--- src/rtl/axis_rx_pkg.sv ---
// Shared types and constants for the AXI4-Stream receive slice.
// Latency: n/a (declarations only).
// Backpressure: n/a.
//
// Contents:
//   DEF_*          default parameter values used by the top level
//   rx_state_t     receive FSM state (idle between packets / inside a packet)
//   STRB_ALL_ONES  all-ones strobe reference; slice to the active strobe width
package axis_rx_pkg;

    localparam int DEF_TDATA_WIDTH   = 32;
    localparam int DEF_FIFO_DEPTH    = 16;
    localparam int DEF_MAX_PKT_WORDS = 16;

    typedef enum logic [0:0] {
        RX_IDLE = 1'b0,
        RX_PKT  = 1'b1
    } rx_state_t;

    // Wide enough for data buses up to 1024 bits. Users take the low
    // TDATA_WIDTH/8 bits as the "every byte valid" reference.
    localparam logic [127:0] STRB_ALL_ONES = '1;

endpackage

--- src/rtl/axis_rx_fifo.sv ---
// Synchronous first-word-fall-through FIFO, WIDTH bits x DEPTH words.
// Latency: a word written at edge k is visible on rd_dat after edge k (no same-cycle bypass).
// Backpressure: writes are ignored while full; reads are ignored while empty.
//
// Ports:
//   core_clk, rst      clock and asynchronous active-high reset
//   wr_vld, wr_dat     push request and data; stored when !full
//   rd_rdy, rd_dat     pop request and head data; head advances when !empty
//   full, empty        occupancy == DEPTH / occupancy == 0
//   occupancy          number of stored words, 0..DEPTH
module axis_rx_fifo #(
    parameter int WIDTH = 33,
    parameter int DEPTH = 16
) (
    input  logic                       core_clk,
    input  logic                       rst,
    input  logic                       wr_vld,
    input  logic [WIDTH-1:0]           wr_dat,
    input  logic                       rd_rdy,
    output logic [WIDTH-1:0]           rd_dat,
    output logic                       full,
    output logic                       empty,
    output logic [$clog2(DEPTH+1)-1:0] occupancy
);

    localparam int AW = $clog2(DEPTH);
    localparam int CW = $clog2(DEPTH + 1);

    logic [WIDTH-1:0] mem [DEPTH];
    logic [AW-1:0]    wr_ptr;
    logic [AW-1:0]    rd_ptr;
    logic [CW-1:0]    occ;
    logic             push;
    logic             pop;

    // Full/empty come straight from the registered occupancy count, so the
    // write-side ready never depends on the incoming valid.
    assign full      = (occ == CW'(DEPTH));
    assign empty     = (occ == '0);
    assign occupancy = occ;

    assign push = wr_vld && !full;
    assign pop  = rd_rdy && !empty;

    // DEPTH is a power of two, so the pointers wrap by natural overflow.
    always_ff @(posedge core_clk or posedge rst) begin
        if (rst) begin
            wr_ptr <= '0;
            rd_ptr <= '0;
            occ    <= '0;
        end else begin
            if (push) begin
                wr_ptr <= wr_ptr + AW'(1);
            end
            if (pop) begin
                rd_ptr <= rd_ptr + AW'(1);
            end
            case ({push, pop})
                2'b10:   occ <= occ + CW'(1);
                2'b01:   occ <= occ - CW'(1);
                default: occ <= occ;
            endcase
        end
    end

    // Storage needs no reset: nothing is observable until occupancy says so.
    always_ff @(posedge core_clk) begin
        if (push) begin
            mem[wr_ptr] <= wr_dat;
        end
    end

    assign rd_dat = mem[rd_ptr];

endmodule

--- src/rtl/axi_stream_slave_rx.sv ---
// AXI4-Stream slave receiver: buffers beats + TLAST, tracks packets and protocol errors.
// Latency: beat accepted at edge k appears on rd_data/rd_valid after edge k.
// Backpressure: s00_axis_tready drops only when the buffer is full; reader pops at will.
//
// Ports:
//   s00_axis_aclk, s00_axis_areset   clock, asynchronous active-high reset
//   s00_axis_t{valid,data,strb,last} upstream beat; s00_axis_tready accepts it
//   rd_valid, rd_data, rd_last       FWFT head word; rd_ready pops it
//   pkt_count                        packets whose last word is buffered, not yet read
//   rx_busy                          a packet is partially received
//   err_strb, err_len, err_clr       sticky protocol-error flags and their clear
module axi_stream_slave_rx
    import axis_rx_pkg::*;
#(
    parameter int C_S_AXIS_TDATA_WIDTH = DEF_TDATA_WIDTH,
    parameter int FIFO_DEPTH           = DEF_FIFO_DEPTH,
    parameter int MAX_PKT_WORDS        = DEF_MAX_PKT_WORDS
) (
    input  logic                                 s00_axis_aclk,
    input  logic                                 s00_axis_areset,
    input  logic                                 s00_axis_tvalid,
    input  logic [C_S_AXIS_TDATA_WIDTH-1:0]      s00_axis_tdata,
    input  logic [C_S_AXIS_TDATA_WIDTH/8-1:0]    s00_axis_tstrb,
    input  logic                                 s00_axis_tlast,
    output logic                                 s00_axis_tready,
    output logic                                 rd_valid,
    output logic [C_S_AXIS_TDATA_WIDTH-1:0]      rd_data,
    output logic                                 rd_last,
    input  logic                                 rd_ready,
    output logic [$clog2(FIFO_DEPTH+1)-1:0]      pkt_count,
    output logic                                 rx_busy,
    output logic                                 err_strb,
    output logic                                 err_len,
    input  logic                                 err_clr
);

    localparam int DW     = C_S_AXIS_TDATA_WIDTH;
    localparam int STRB_W = C_S_AXIS_TDATA_WIDTH / 8;
    localparam int PCW    = $clog2(FIFO_DEPTH + 1);
    localparam int BCW    = $clog2(MAX_PKT_WORDS + 1);

    localparam logic [STRB_W-1:0] STRB_FULL = STRB_ALL_ONES[STRB_W-1:0];

    // ------------------------------------------------------------------
    // Buffer: {tlast, tdata} per entry
    // ------------------------------------------------------------------
    logic [DW:0]    fifo_rd_dat;
    logic           fifo_full;
    logic           fifo_empty;
    logic [PCW-1:0] fifo_occ;

    axis_rx_fifo #(
        .WIDTH (DW + 1),
        .DEPTH (FIFO_DEPTH)
    ) u_fifo (
        .core_clk  (s00_axis_aclk),
        .rst       (s00_axis_areset),
        .wr_vld    (s00_axis_tvalid),
        .wr_dat    ({s00_axis_tlast, s00_axis_tdata}),
        .rd_rdy    (rd_ready),
        .rd_dat    (fifo_rd_dat),
        .full      (fifo_full),
        .empty     (fifo_empty),
        .occupancy (fifo_occ)
    );

    logic accept;
    logic pop;

    assign s00_axis_tready = !fifo_full;
    assign rd_valid        = !fifo_empty;
    assign rd_data         = fifo_rd_dat[DW-1:0];
    // The stored TLAST of an empty buffer is stale (or unreset) memory;
    // qualify it so rd_last only ever reports a live head word.
    assign rd_last         = rd_valid && fifo_rd_dat[DW];

    assign accept = s00_axis_tvalid && s00_axis_tready;
    assign pop    = rd_valid && rd_ready;

    // ------------------------------------------------------------------
    // Complete-packet count
    // ------------------------------------------------------------------
    logic pkt_inc;
    logic pkt_dec;

    assign pkt_inc = accept && s00_axis_tlast;
    assign pkt_dec = pop && rd_last;

    always_ff @(posedge s00_axis_aclk or posedge s00_axis_areset) begin
        if (s00_axis_areset) begin
            pkt_count <= '0;
        end else begin
            case ({pkt_inc, pkt_dec})
                2'b10:   pkt_count <= pkt_count + PCW'(1);
                2'b01:   pkt_count <= pkt_count - PCW'(1);
                default: pkt_count <= pkt_count;
            endcase
        end
    end

    // ------------------------------------------------------------------
    // Receive FSM and beat counter
    // ------------------------------------------------------------------
    // beat_cnt holds the number of beats already accepted for the packet in
    // progress; it stays at zero in RX_IDLE. It saturates at MAX_PKT_WORDS,
    // so every beat past the legal length sees the same "over length" value.
    rx_state_t      state;
    logic [BCW-1:0] beat_cnt;

    always_ff @(posedge s00_axis_aclk or posedge s00_axis_areset) begin
        if (s00_axis_areset) begin
            state    <= RX_IDLE;
            beat_cnt <= '0;
        end else if (accept) begin
            case (state)
                RX_IDLE: begin
                    // A beat with tlast here is a complete single-beat packet.
                    if (!s00_axis_tlast) begin
                        state    <= RX_PKT;
                        beat_cnt <= BCW'(1);
                    end
                end
                RX_PKT: begin
                    if (s00_axis_tlast) begin
                        state    <= RX_IDLE;
                        beat_cnt <= '0;
                    end else if (beat_cnt != BCW'(MAX_PKT_WORDS)) begin
                        beat_cnt <= beat_cnt + BCW'(1);
                    end
                end
                default: begin
                    state    <= RX_IDLE;
                    beat_cnt <= '0;
                end
            endcase
        end
    end

    assign rx_busy = (state == RX_PKT);

    // ------------------------------------------------------------------
    // Sticky error flags
    // ------------------------------------------------------------------
    // The first beat of a packet is always legal (MAX_PKT_WORDS >= 1), so the
    // length check only applies inside RX_PKT: with MAX_PKT_WORDS beats
    // already counted, the incoming one is beyond the limit.
    logic len_violation;
    logic strb_violation;

    assign len_violation  = accept && (state == RX_PKT) &&
                            (beat_cnt == BCW'(MAX_PKT_WORDS));
    assign strb_violation = accept && (s00_axis_tstrb != STRB_FULL);

    // A new violation in the same cycle as err_clr must not be lost, so the
    // set term takes priority over the clear.
    always_ff @(posedge s00_axis_aclk or posedge s00_axis_areset) begin
        if (s00_axis_areset) begin
            err_len  <= 1'b0;
            err_strb <= 1'b0;
        end else begin
            if (len_violation) begin
                err_len <= 1'b1;
            end else if (err_clr) begin
                err_len <= 1'b0;
            end
            if (strb_violation) begin
                err_strb <= 1'b1;
            end else if (err_clr) begin
                err_strb <= 1'b0;
            end
        end
    end

    // Every counted packet owns at least one buffered word.
    a_pkt_le_occ : assert property (
        @(posedge s00_axis_aclk) disable iff (s00_axis_areset)
        pkt_count <= fifo_occ
    );

endmodule

--- config.mk ---
export PLATFORM = asap7
export DESIGN_NAME = axi_stream_slave_rx
export DESIGN_NICKNAME = d
export VERILOG_FILES = /design/src/rtl/axis_rx_pkg.sv /design/src/rtl/axis_rx_fifo.sv /design/src/rtl/axi_stream_slave_rx.sv
export SDC_FILE = /design/constraint.sdc
export NUM_CORES = 1
export LEC_CHECK = 0
export BUFFER_PORTS_ARGS = -buffer_cell BUFx2_ASAP7_75t_R
export CAP_MARGIN = 40
export CORE_MARGIN = 2.5
export CORE_UTILIZATION = 60
export CORNER = TC
export CTS_CLUSTER_DIAMETER = 20
export DETAILED_ROUTE_END_ITERATION = 6
export PLACE_DENSITY = 0.8
export RECOVER_POWER = 25
export SYNTH_ARGS = -nofsm -noshare
export SYNTH_HDL_FRONTEND = slang
export SYNTH_SLANG_ARGS = --single-unit
--- constraint.sdc ---
# times in ps, capacitances in fF
create_clock -name s00_axis_aclk -period 840 [get_ports s00_axis_aclk]
set_clock_uncertainty 15 [all_clocks]
set_input_delay 84 -clock s00_axis_aclk [delete_from_list [all_inputs] [get_ports s00_axis_aclk]]
set_output_delay 84 -clock s00_axis_aclk [all_outputs]
set_load 5 [all_outputs]
### Word-level counts from Yosys, hierarchy flattened

Memories as Yosys holds them, arrays and structs flattened.
Index checks and enable logic that the tools add are counted.

* bits in registers: 26
* memory bits (writable): 528
* input bits: 42
* output and inout port bits: 43
* logic and storage cells: 55
* memories kept: 1

Memories
* u_fifo.mem: depth 16, bits a word 33, read ports 1, clocked after Yosys merged registers in 0, write ports 1, RTL line axis_rx_fifo.sv:29 `logic [WIDTH-1:0] mem [DEPTH];`

* add/sub/neg operators: 7
* equal/unequal tests: 10
* multiplexer cells: 12
* bitwise gates (word level): 1
* reductions and logical operators: 16

Operators by type and width (number)
* 5-bit case mux with 2 select lines: 3
* 5-bit by 1-bit adder with 5-bit output, second input constant: 3
* 5-bit 2-to-1 mux: 3
* 5-bit equality test, second input constant: 2
* 5-bit by 1-bit subtractor with 5-bit output, second input constant: 2
* 4-bit by 1-bit adder with 4-bit output, second input constant: 2
* 1-bit logical AND: 8
* 2-bit nonzero test: 4
* 1-bit 2-to-1 mux: 6
* 5-bit zero test: 1
* 5-bit inequality test, second input constant: 1
* 2-bit by 1-bit equality test with 1-bit output, second input constant: 2
* 2-bit equality test, second input constant: 2
* 4-bit inequality test, second input constant: 1
* 3-bit by 2-bit inequality test with 1-bit output, second input constant: 1
* 3-bit AND reduction: 1
* 1-bit zero test: 2
* 2-bit inequality test, second input constant: 1
* 1-bit NOT: 1

### Logic depth before layout (Yosys ltp)

Gate-level depths: netlist of run 1.

* depth after elaboration: 6
* gate-level depth with buffers: 15
* mapped depth without buffers: 12

### Hierarchy

Synthesis of run 1 repeated with hierarchy kept, for this count alone.

* cell total of the unflattened synthesis: 3163
* area total of the unflattened synthesis: 386.895 um^2

Modules (own cells, without submodules)
* axis_rx_fifo: times used 1, cells an instance 3082, area each 375.362 um^2, sequential area each 158.893 um^2
* axi_stream_slave_rx: times used 1, cells an instance 81, area each 11.533 um^2, sequential area each 4.928 um^2

### Least setup slack after synthesis of run 1

No wires, ideal clock.

* path kind: register to register
* start: register u_fifo.rd_ptr[0]
* end: register pkt_count[3]
* setup time: 8.6 ps
* arrival time: 440.3 ps
* data required time: 816.4 ps
* slack: 376.1 ps
* cell stages (with the launch flop): 14
* path buffers: 1
* period minus slack after synthesis: 463.9 ps
* cells stage by stage: DFFASRHQNx1 INVx1 NAND2x1 AO33x2 OA21x2 OA211x2 BUFx6f FAx1 INVx1 FAx1 AND2x2 OA211x2 AO21x1 XNOR2x2

* longest elaborated chain between the ends: 5
* elaborated cells on any way between the ends: 7
* classes of those cells: eq/ne: 2; mux: 1; reduce/logical: 3; memory: 1

RTL lines
* start, declared: RTL line axis_rx_fifo.sv:31 `logic [AW-1:0] rd_ptr;`
* start signal, assigned: RTL line axis_rx_fifo.sv:56 `rd_ptr <= rd_ptr + AW'(1);`
* memory read 16 x 33 bit (*)
* 1-bit logical AND (*): RTL line axi_stream_slave_rx.sv:75 `assign rd_last = rd_valid && fifo_rd_dat[DW];`
* 1-bit logical AND (*): RTL line axi_stream_slave_rx.sv:87 `assign pkt_dec = pop && rd_last;`
* 2-bit by 1-bit equality test with 1-bit output / 2-bit equality test (equally long branches): RTL line axi_stream_slave_rx.sv:93 `case ({pkt_inc, pkt_dec})`
* 5-bit case mux with 2 select lines / 2-bit nonzero test (equally long branches)
* end signal, assigned: RTL line axi_stream_slave_rx.sv:94 `2'b10: pkt_count <= pkt_count + PCW'(1);`
* end signal, assigned: RTL line axi_stream_slave_rx.sv:95 `2'b01: pkt_count <= pkt_count - PCW'(1);`
* end signal, assigned: RTL line axi_stream_slave_rx.sv:96 `default: pkt_count <= pkt_count;`
* end, declared: RTL line axi_stream_slave_rx.sv:30 `output logic [$clog2(FIFO_DEPTH+1)-1:0] pkt_count,`

Mark *: on every way between the ends. The rest lies on a longest branch, timed or not.
A chain may end at the register's enable or synchronous reset.

### Final worst setup path of run 1

* start: register u_fifo.rd_ptr[1]
* end: output port rd_data[12]

* longest elaborated chain between the ends: 1

RTL lines
* memory read 16 x 33 bit
* end, declared: RTL line axi_stream_slave_rx.sv:27 `output logic [C_S_AXIS_TDATA_WIDTH-1:0] rd_data,`

No other way between the ends.

==> results.toml, run 1 <==
[run_status]
violations = "slew limit"
outcome = "complete, but fails checks"

[layout]
area_growth_pct = 2.471
final-instance-count-excl-fill = 3123
antenna_diode_count = 0
final_layout_size_suffix_gt1_share_pct = 18.99
final_util_pct = 62.29
final_nets = 2963

[timing]
rsz0062_at_grt = "false"
period_needed_ps = 721.4
finalCritPeriodShare_pct = 85.88
worstMarginPinSlew_ps = 445.2
report.final.slew_viol_count = 412
fmax_ghz = 1.386
final.setup.tns_ps = 0
timing.max_slew.rel_slack_pct = -39.11
setup-violations-final = 0
hold_violations = 0

[critical_path]
worst-path-max-fanout = 117
crit_family = "buffers and inverters"
data_arrival_time_of_the_worst_path_ps = 622
endpoint_kind = "output pin"
start_to_end_type_of_the_worst_setup_path = "reg2out"
cp.buffers_inverters = 4
crit_slowest_cell = "BUFx10"
critical_path.startpoint_type = "register"
worst_ep_required_time_ps = 741
worst_path_largest_cell_delay_ps = 81
crit_chain = "BUFx6f, BUFx10, BUFx24, OA211x2, OR3x1, AND3x1, AO21x1, BUFx2"

[floorplanning]
core_um2 = 621.1
initial_core_util_pct = 60.79
rows = 92
die_width_um = 30.08
boundaryPins = 85
full_die_area_um2 = 905.0
die_height_um = 30.08

[pwr]
power_per_cell_area_nw_per_um2 = 12170
power_mw = 4.709
total_leakage_power_nw = 298.1
peakVddDrop_v = 0.004438

[clocking]
postCtsSetupBuffers = 0
ctsRootBufferMaster = "BUFx8"
cts_resized = 0
clkSlewWorstSetupHoldPaths_ps = 19
cts_tree = "built"
htree_depth = 1
clk_latency_ps = 102
clock_sink_count = 554
tritoncts.num_buffers = 29
cts-root-to-sink-buffers = 3

[synthesis]
syn-mean-instance-area_um2 = 0.1257
syn_area_um2 = 377.5
ffs_latches_synth = 554
synth-warning-count = 1
netlist-cell-type-count = 39
synth.yosys.seq_area_share_pct = 43.39
synthesis.instances = 3004

[routing]
drt_drc_violations_left = 0
detail_route.wirelength_um = 7903
avgRoutedWirePerCell_um = 2.531
detail_route.iter0.violations = 710
ant_nets = 0
route.vias.total = 25120
via_per_inst = 8.043
firstDrtPassIters = 4

[global_routing]
grt_start_max_net_pins = 174
grtUsageTotal_pct = 10.16
grt.overflow.total = 0
grt_first_pass_wirelength_um = 12050
grt_pass1_vias = 22810

[run]
cap_viol_max_count = 0

[placed_design]
post-place-cells = 3065
dp_hpwl_um = 4492
gp_congestion = 0.5486
port_bufs = 84

[hold_path]
hold_class = "in2reg"
[through the flow]
| step | setup WS (ps) | area [µm²] | hold slack, ps |
|---|---|---|---|
| floorplan | 376.1 | 378.6 | 39.71 |
| global placement | 287.1 | 372.0 | 42.23 |
| detailed placement | 284.5 | 373.2 | 43.33 |
| CTS | 169.2 | 386.7 | 2.765 |
| global route | 124.2 | 386.9 | 0.8325 |
| finish | 118.6 | 386.9 | 7.686 |
[cells in the mapped netlist]
library cell | count | area, µm²
BUFx6f | 17 | 2.479
AOI221x1 | 1 | 0.2041
OA21x2 | 78 | 7.961
OA211x2 | 228 | 26.59
INVx2 | 2 | 0.1166
AO33x2 | 1 | 0.1458
AND4x2 | 1 | 0.1166
AND2x4 | 2 | 0.2916
XNOR2x1 | 1 | 0.1750
NAND2x1 | 242 | 21.17
NOR2x2 | 1 | 0.1458
AO21x1 | 630 | 55.11
AND5x2 | 1 | 0.2916
INVx1 | 251 | 10.98
BUFx12f | 2 | 0.5249
TIEHIx1 | 1 | 0.04374
BUFx4f | 3 | 0.3499
AND3x4 | 1 | 0.2041
NOR2x1 | 502 | 43.91
BUFx3 | 48 | 4.199
AND3x1 | 43 | 3.762
AO21x2 | 10 | 1.021
OAI21x1 | 37 | 4.316
BUFx2 | 194 | 14.14
OAI22x1 | 4 | 0.5832
INVx5 | 1 | 0.1021
FAx1 | 4 | 0.8165
OR4x1 | 2 | 0.2041
AOI211x1 | 1 | 0.1750
AND4x1 | 5 | 0.5103
AND2x2 | 11 | 0.9623
XNOR2x2 | 13 | 2.085
OR2x2 | 36 | 3.149
AOI21x1 | 3 | 0.3499
AO32x1 | 1 | 0.1166
OR3x1 | 68 | 5.949
DFFHQNx1 | 528 | 154.0
DFFASRHQNx1 | 26 | 9.856
AND5x1 | 4 | 0.4666
[cell families (layout without fill, tap and decap cells)]
family | count (synthesis) | in the layout | share of synthesized area (%)
AO/OA/AOI/OAI | 994 | 994 | 25.58
XOR/XNOR | 14 | 14 | 0.5986
flip-flops | 554 | 554 | 43.39
other | 1 | 26 | 0.01159
buffers and inverters | 518 | 428 | 8.712
adder cells (fa/ha/maj) | 4 | 4 | 0.2163
AND/OR/NAND/NOR | 919 | 919 | 21.49
[placed cells by master (no fill, tap or decap), drive strengths merged, types with 26 or more instances in the layout]
cell and instances:
DFFHQN 528, TIEHI 26, AND3 44, OR2 36, OA21 78, DFFASRHQN 26, BUF 164, NAND2 242
OAI21 37, OR3 68, INV 263, OA211 228, AO21 640, NOR2 503
[what timing repair did]
item                       in CTS  in global routing
hold buffers                    3                  0
setup endpoints to repair       0                  0
hold endpoints to repair        2                  0
[power by group]
part	switching [mW]	leakage [nW]	internal [mW]
clock network	0.276	20.1	0.313
registers	0.319	126	1.55
logic	1.07	152	1.18
total	1.67	298	3.04
[worst reg2reg max path, stage by stage, from the launching register on]
cell         delay, ps
DFFASRHQNx1         73
BUFx10              44
NAND2x1            187
OAI22x1             22
OA21x2              36
OA211x2             48
FAx1                40
INVx1               25
FAx1                35
AND2x2              26
OA211x2             26
AO21x1              17
XNOR2x2             23
[per-layer routing]
metal / share of wire [%] / global-route usage [%] / routed length [µm]
M2: 36 / 23.75 / 2848
M7: 0 / 0 / 0
M6: 0.013 / 0 / 1
M5: 2.3 / 1.621 / 185
M4: 13 / 2.520 / 1016
M3: 49 / 21.24 / 3850
[area by class of cell]
| type | instances | area [µm²] |
|---|---|---|
| sequential | 554 | 163.8 |
| inverter | 254 | 11.17 |
| fill | 3046 | 234.2 |
| timing repair buffer | 121 | 11.62 |
| tap | 184 | 5.365 |
| multi-input combinational | 1931 | 180.5 |
| clock inverter | 10 | 1.108 |
| tie | 26 | 1.137 |
| clock buffer | 43 | 12.17 |
[state kept, by name (all words and copies together), names as in the netlist]
signal	flops
u_fifo.mem	528
beat_cnt	5
pkt_count	5
u_fifo.occupancy	5
u_fifo.rd_ptr	4
u_fifo.wr_ptr	4
err_len	1
err_strb	1
rx_busy	1
[worst paths after layout]
check                                 startpoint  cells past startpoint               end  slack (ps)
worst max-delay path            u_fifo.rd_ptr[1]                      8       rd_data[12]         119
worst min-delay path                     err_clr                      4           err_len           8
worst max register to register  u_fifo.rd_ptr[0]                     12      pkt_count[3]         204
worst min register to register      pkt_count[1]                      1      pkt_count[1]          45
max in group asynchronous        s00_axis_areset                      2  u_fifo.rd_ptr[2]         742
min in group asynchronous        s00_axis_areset                      2  u_fifo.rd_ptr[0]          23
(Power assumes the default switching activity.)
==> run 2: changes to the inputs <==
CTS_BUF_LIST = BUFx16f_ASAP7_75t_R   (was unset)
==> results.toml, run 2 (same netlist as run 1, synthesis figures left out) <==
[pwr]
comb_power_share_pct = 48.1
power.switching_fraction_pct = 35.67
peakVddDrop_v = 0.004471
p_sw_mw = 1.666
total_leakage_power_nw = 295.6
power_mw = 4.671
clock_power_share_pct = 11.9
power_share_of_the_sequential_group_pct = 39.9
internal_power_mw = 3.005
power_per_cell_area_nw_per_um2 = 12120

[clocking]
ctsRootBufferMaster = "BUFx16f"
tritoncts.num_buffers = 29
clk_latency_ps = 84
cts_resized = 0
htree_depth = 1
cts-root-to-sink-buffers = 3
clock_sink_count = 554
clkSlewWorstSetupHoldPaths_ps = 22
cts_tree = "built"

[timing]
period_needed_ps = 750.4
fmax_ghz = 1.333
setup-violations-final = 0
rsz0062_at_grt = "false"
timing.max_slew.rel_slack_pct = -19.17
report.final.slew_viol_count = 387
worstMarginPinSlew_ps = 381.3
hold_violations = 0
finalCritPeriodShare_pct = 89.33
final.setup.tns_ps = 0

[run]
cap_viol_max_count = 0

[critical_path]
critical_path.startpoint_type = "register"
rr_worst_depth = 13
data_arrival_time_of_the_worst_path_ps = 651
worst_ep_required_time_ps = 741
worst-r2r-setup-slack_ps = 287
crit_chain = "BUFx6f, BUFx10, OA211x2, OA21x2, AO21x1, AO21x1, BUFx2"
r2r_start = "u_fifo.rd_ptr[0]"
worst_path_largest_cell_delay_ps = 112
endpoint_kind = "output pin"
critical_path.reg2reg.endpoint = "pkt_count[3]"
start_to_end_type_of_the_worst_setup_path = "reg2out"
worst-path-max-fanout = 170
worst_path_most_repeated_cell = "AO21x1"
crit_slowest_cell = "OA211x2"

[placed_design]
port_bufs = 84
post-place-cells = 3065
gp_congestion = 0.5486
dp_hpwl_um = 4492

[global_routing]
grt_pass1_vias = 22760
grt_start_max_net_pins = 174
grtUsageTotal_pct = 10.17
grt.overflow.total = 0
grt_first_pass_wirelength_um = 12050

[run_status]
outcome = "complete, but fails checks"
violations = "slew limit"

[layout]
final_nets = 2960
layout.cells.most_common = "AO21x1"
registers.top_by_ff_count = "u_fifo.mem"
most-common-layout-cells = "AO21x1, DFFHQNx1, NOR2x1, INVx1, NAND2x1"
largest_register_ff_count = 528
fill_cells = 3045
final-instance-count-excl-fill = 3120
area_growth_pct = 2.047
antenna_diode_count = 0
register_area_um2 = 163.8
final_layout_size_suffix_gt1_share_pct = 18.87
multiInputGateArea_um2 = 180.5

[hold_path]
hold_path_end = "err_strb"
hold_depth = 3
holdCritStartpoint = "err_clr"
hold_class = "in2reg"

[routing]
drt_drc_violations_left = 0
ant_nets = 0
via_per_inst = 8.055
detail_route.wirelength_um = 7918
firstDrtPassIters = 4
route.vias.total = 25130
detail_route.iter0.violations = 709
avgRoutedWirePerCell_um = 2.538

[floorplanning]
boundaryPins = 85
core_um2 = 621.1
rows = 92
initial_core_util_pct = 60.79
die_height_um = 30.08
die_width_um = 30.08
full_die_area_um2 = 905.0
## run 2: cell count changes in the layout (fill, tap and decap cells not counted)
cell | previous run | this run
INVx2 | 2 | 11
BUFx16f | 27 | 34
BUFx10 | 8 | 3
BUFx2 | 94 | 91
BUFx24 | 8 | 3
INVx1 | 251 | 252
BUFx8 | 3 | 0
BUFx4f | 4 | 0
## run 2: power groups by stage
stage	Sequential [mW]	Clock, mW	Combinational [mW]
after floorplan	1.86	0	2.00
after global placement	1.89	0	2.18
after detailed placement	1.89	0	2.22
after CTS	1.87	0.557	2.23
after global routing	1.89	0.578	2.35
final	1.87	0.557	2.25
## run 2: cell type report
class	instances	share of cell area (%)
inverter	254	2.899
sequential	554	42.52
multi-input combinational	1931	46.85
tie	26	0.2952
clock inverter	20	0.4352
tap	184	1.393
timing repair buffer	118	2.865
clock buffer	33	2.747
## run 2: repair_timing
item,CTS,global route
hold buffers,1,0
endpoints found under the hold margin,1,0
setup buffers,0,0
## run 2: metal layers
layer	track usage, %	vias to the layer above	wire length [µm]	part of all wire [%]
M2	23.79	13780	2829	36
M1	-	9675	-	-
M4	2.541	134	1044	13
M5	1.731	6	200	2.5
M3	21.16	1537	3842	49
M7	0	-	0	0
M6	0	0	1	0.013
## run 2: worst max path at each step
stage / slack [ps] / start / cells after the start / end
floorplan: 376 / u_fifo.rd_ptr[0] / 13 / pkt_count[3]
global placement: 287 / u_fifo.rd_ptr[1] / 8 / rd_data[12]
detailed placement: 284 / u_fifo.rd_ptr[1] / 8 / rd_data[12]
CTS: 188 / u_fifo.rd_ptr[1] / 8 / rd_data[12]
global route: 123 / u_fifo.rd_ptr[1] / 8 / rd_data[21]
finish: 90 / u_fifo.rd_ptr[1] / 7 / rd_data[7]
## run 2: worst max-delay path, delay by kind of cell (launching register included)
family / cells / cell delay (ps)
AO/OA/AOI/OAI: 4 / 182
buffers and inverters: 3 / 160
flip-flops: 1 / 69
## run 2: stage by stage
stage	hold slack (ps)	utilization (%)	instance area, µm²	setup WS [ps]
final	8.651	62.04	385.3	89.62
after global routing	6.638	62.04	385.3	123.0
after CTS	7.025	62.08	385.5	188.5
after detailed placement	43.33	60.09	373.2	284.5
after global placement	42.23	59.90	372.0	287.1
after floorplan	39.71	-	378.6	376.1
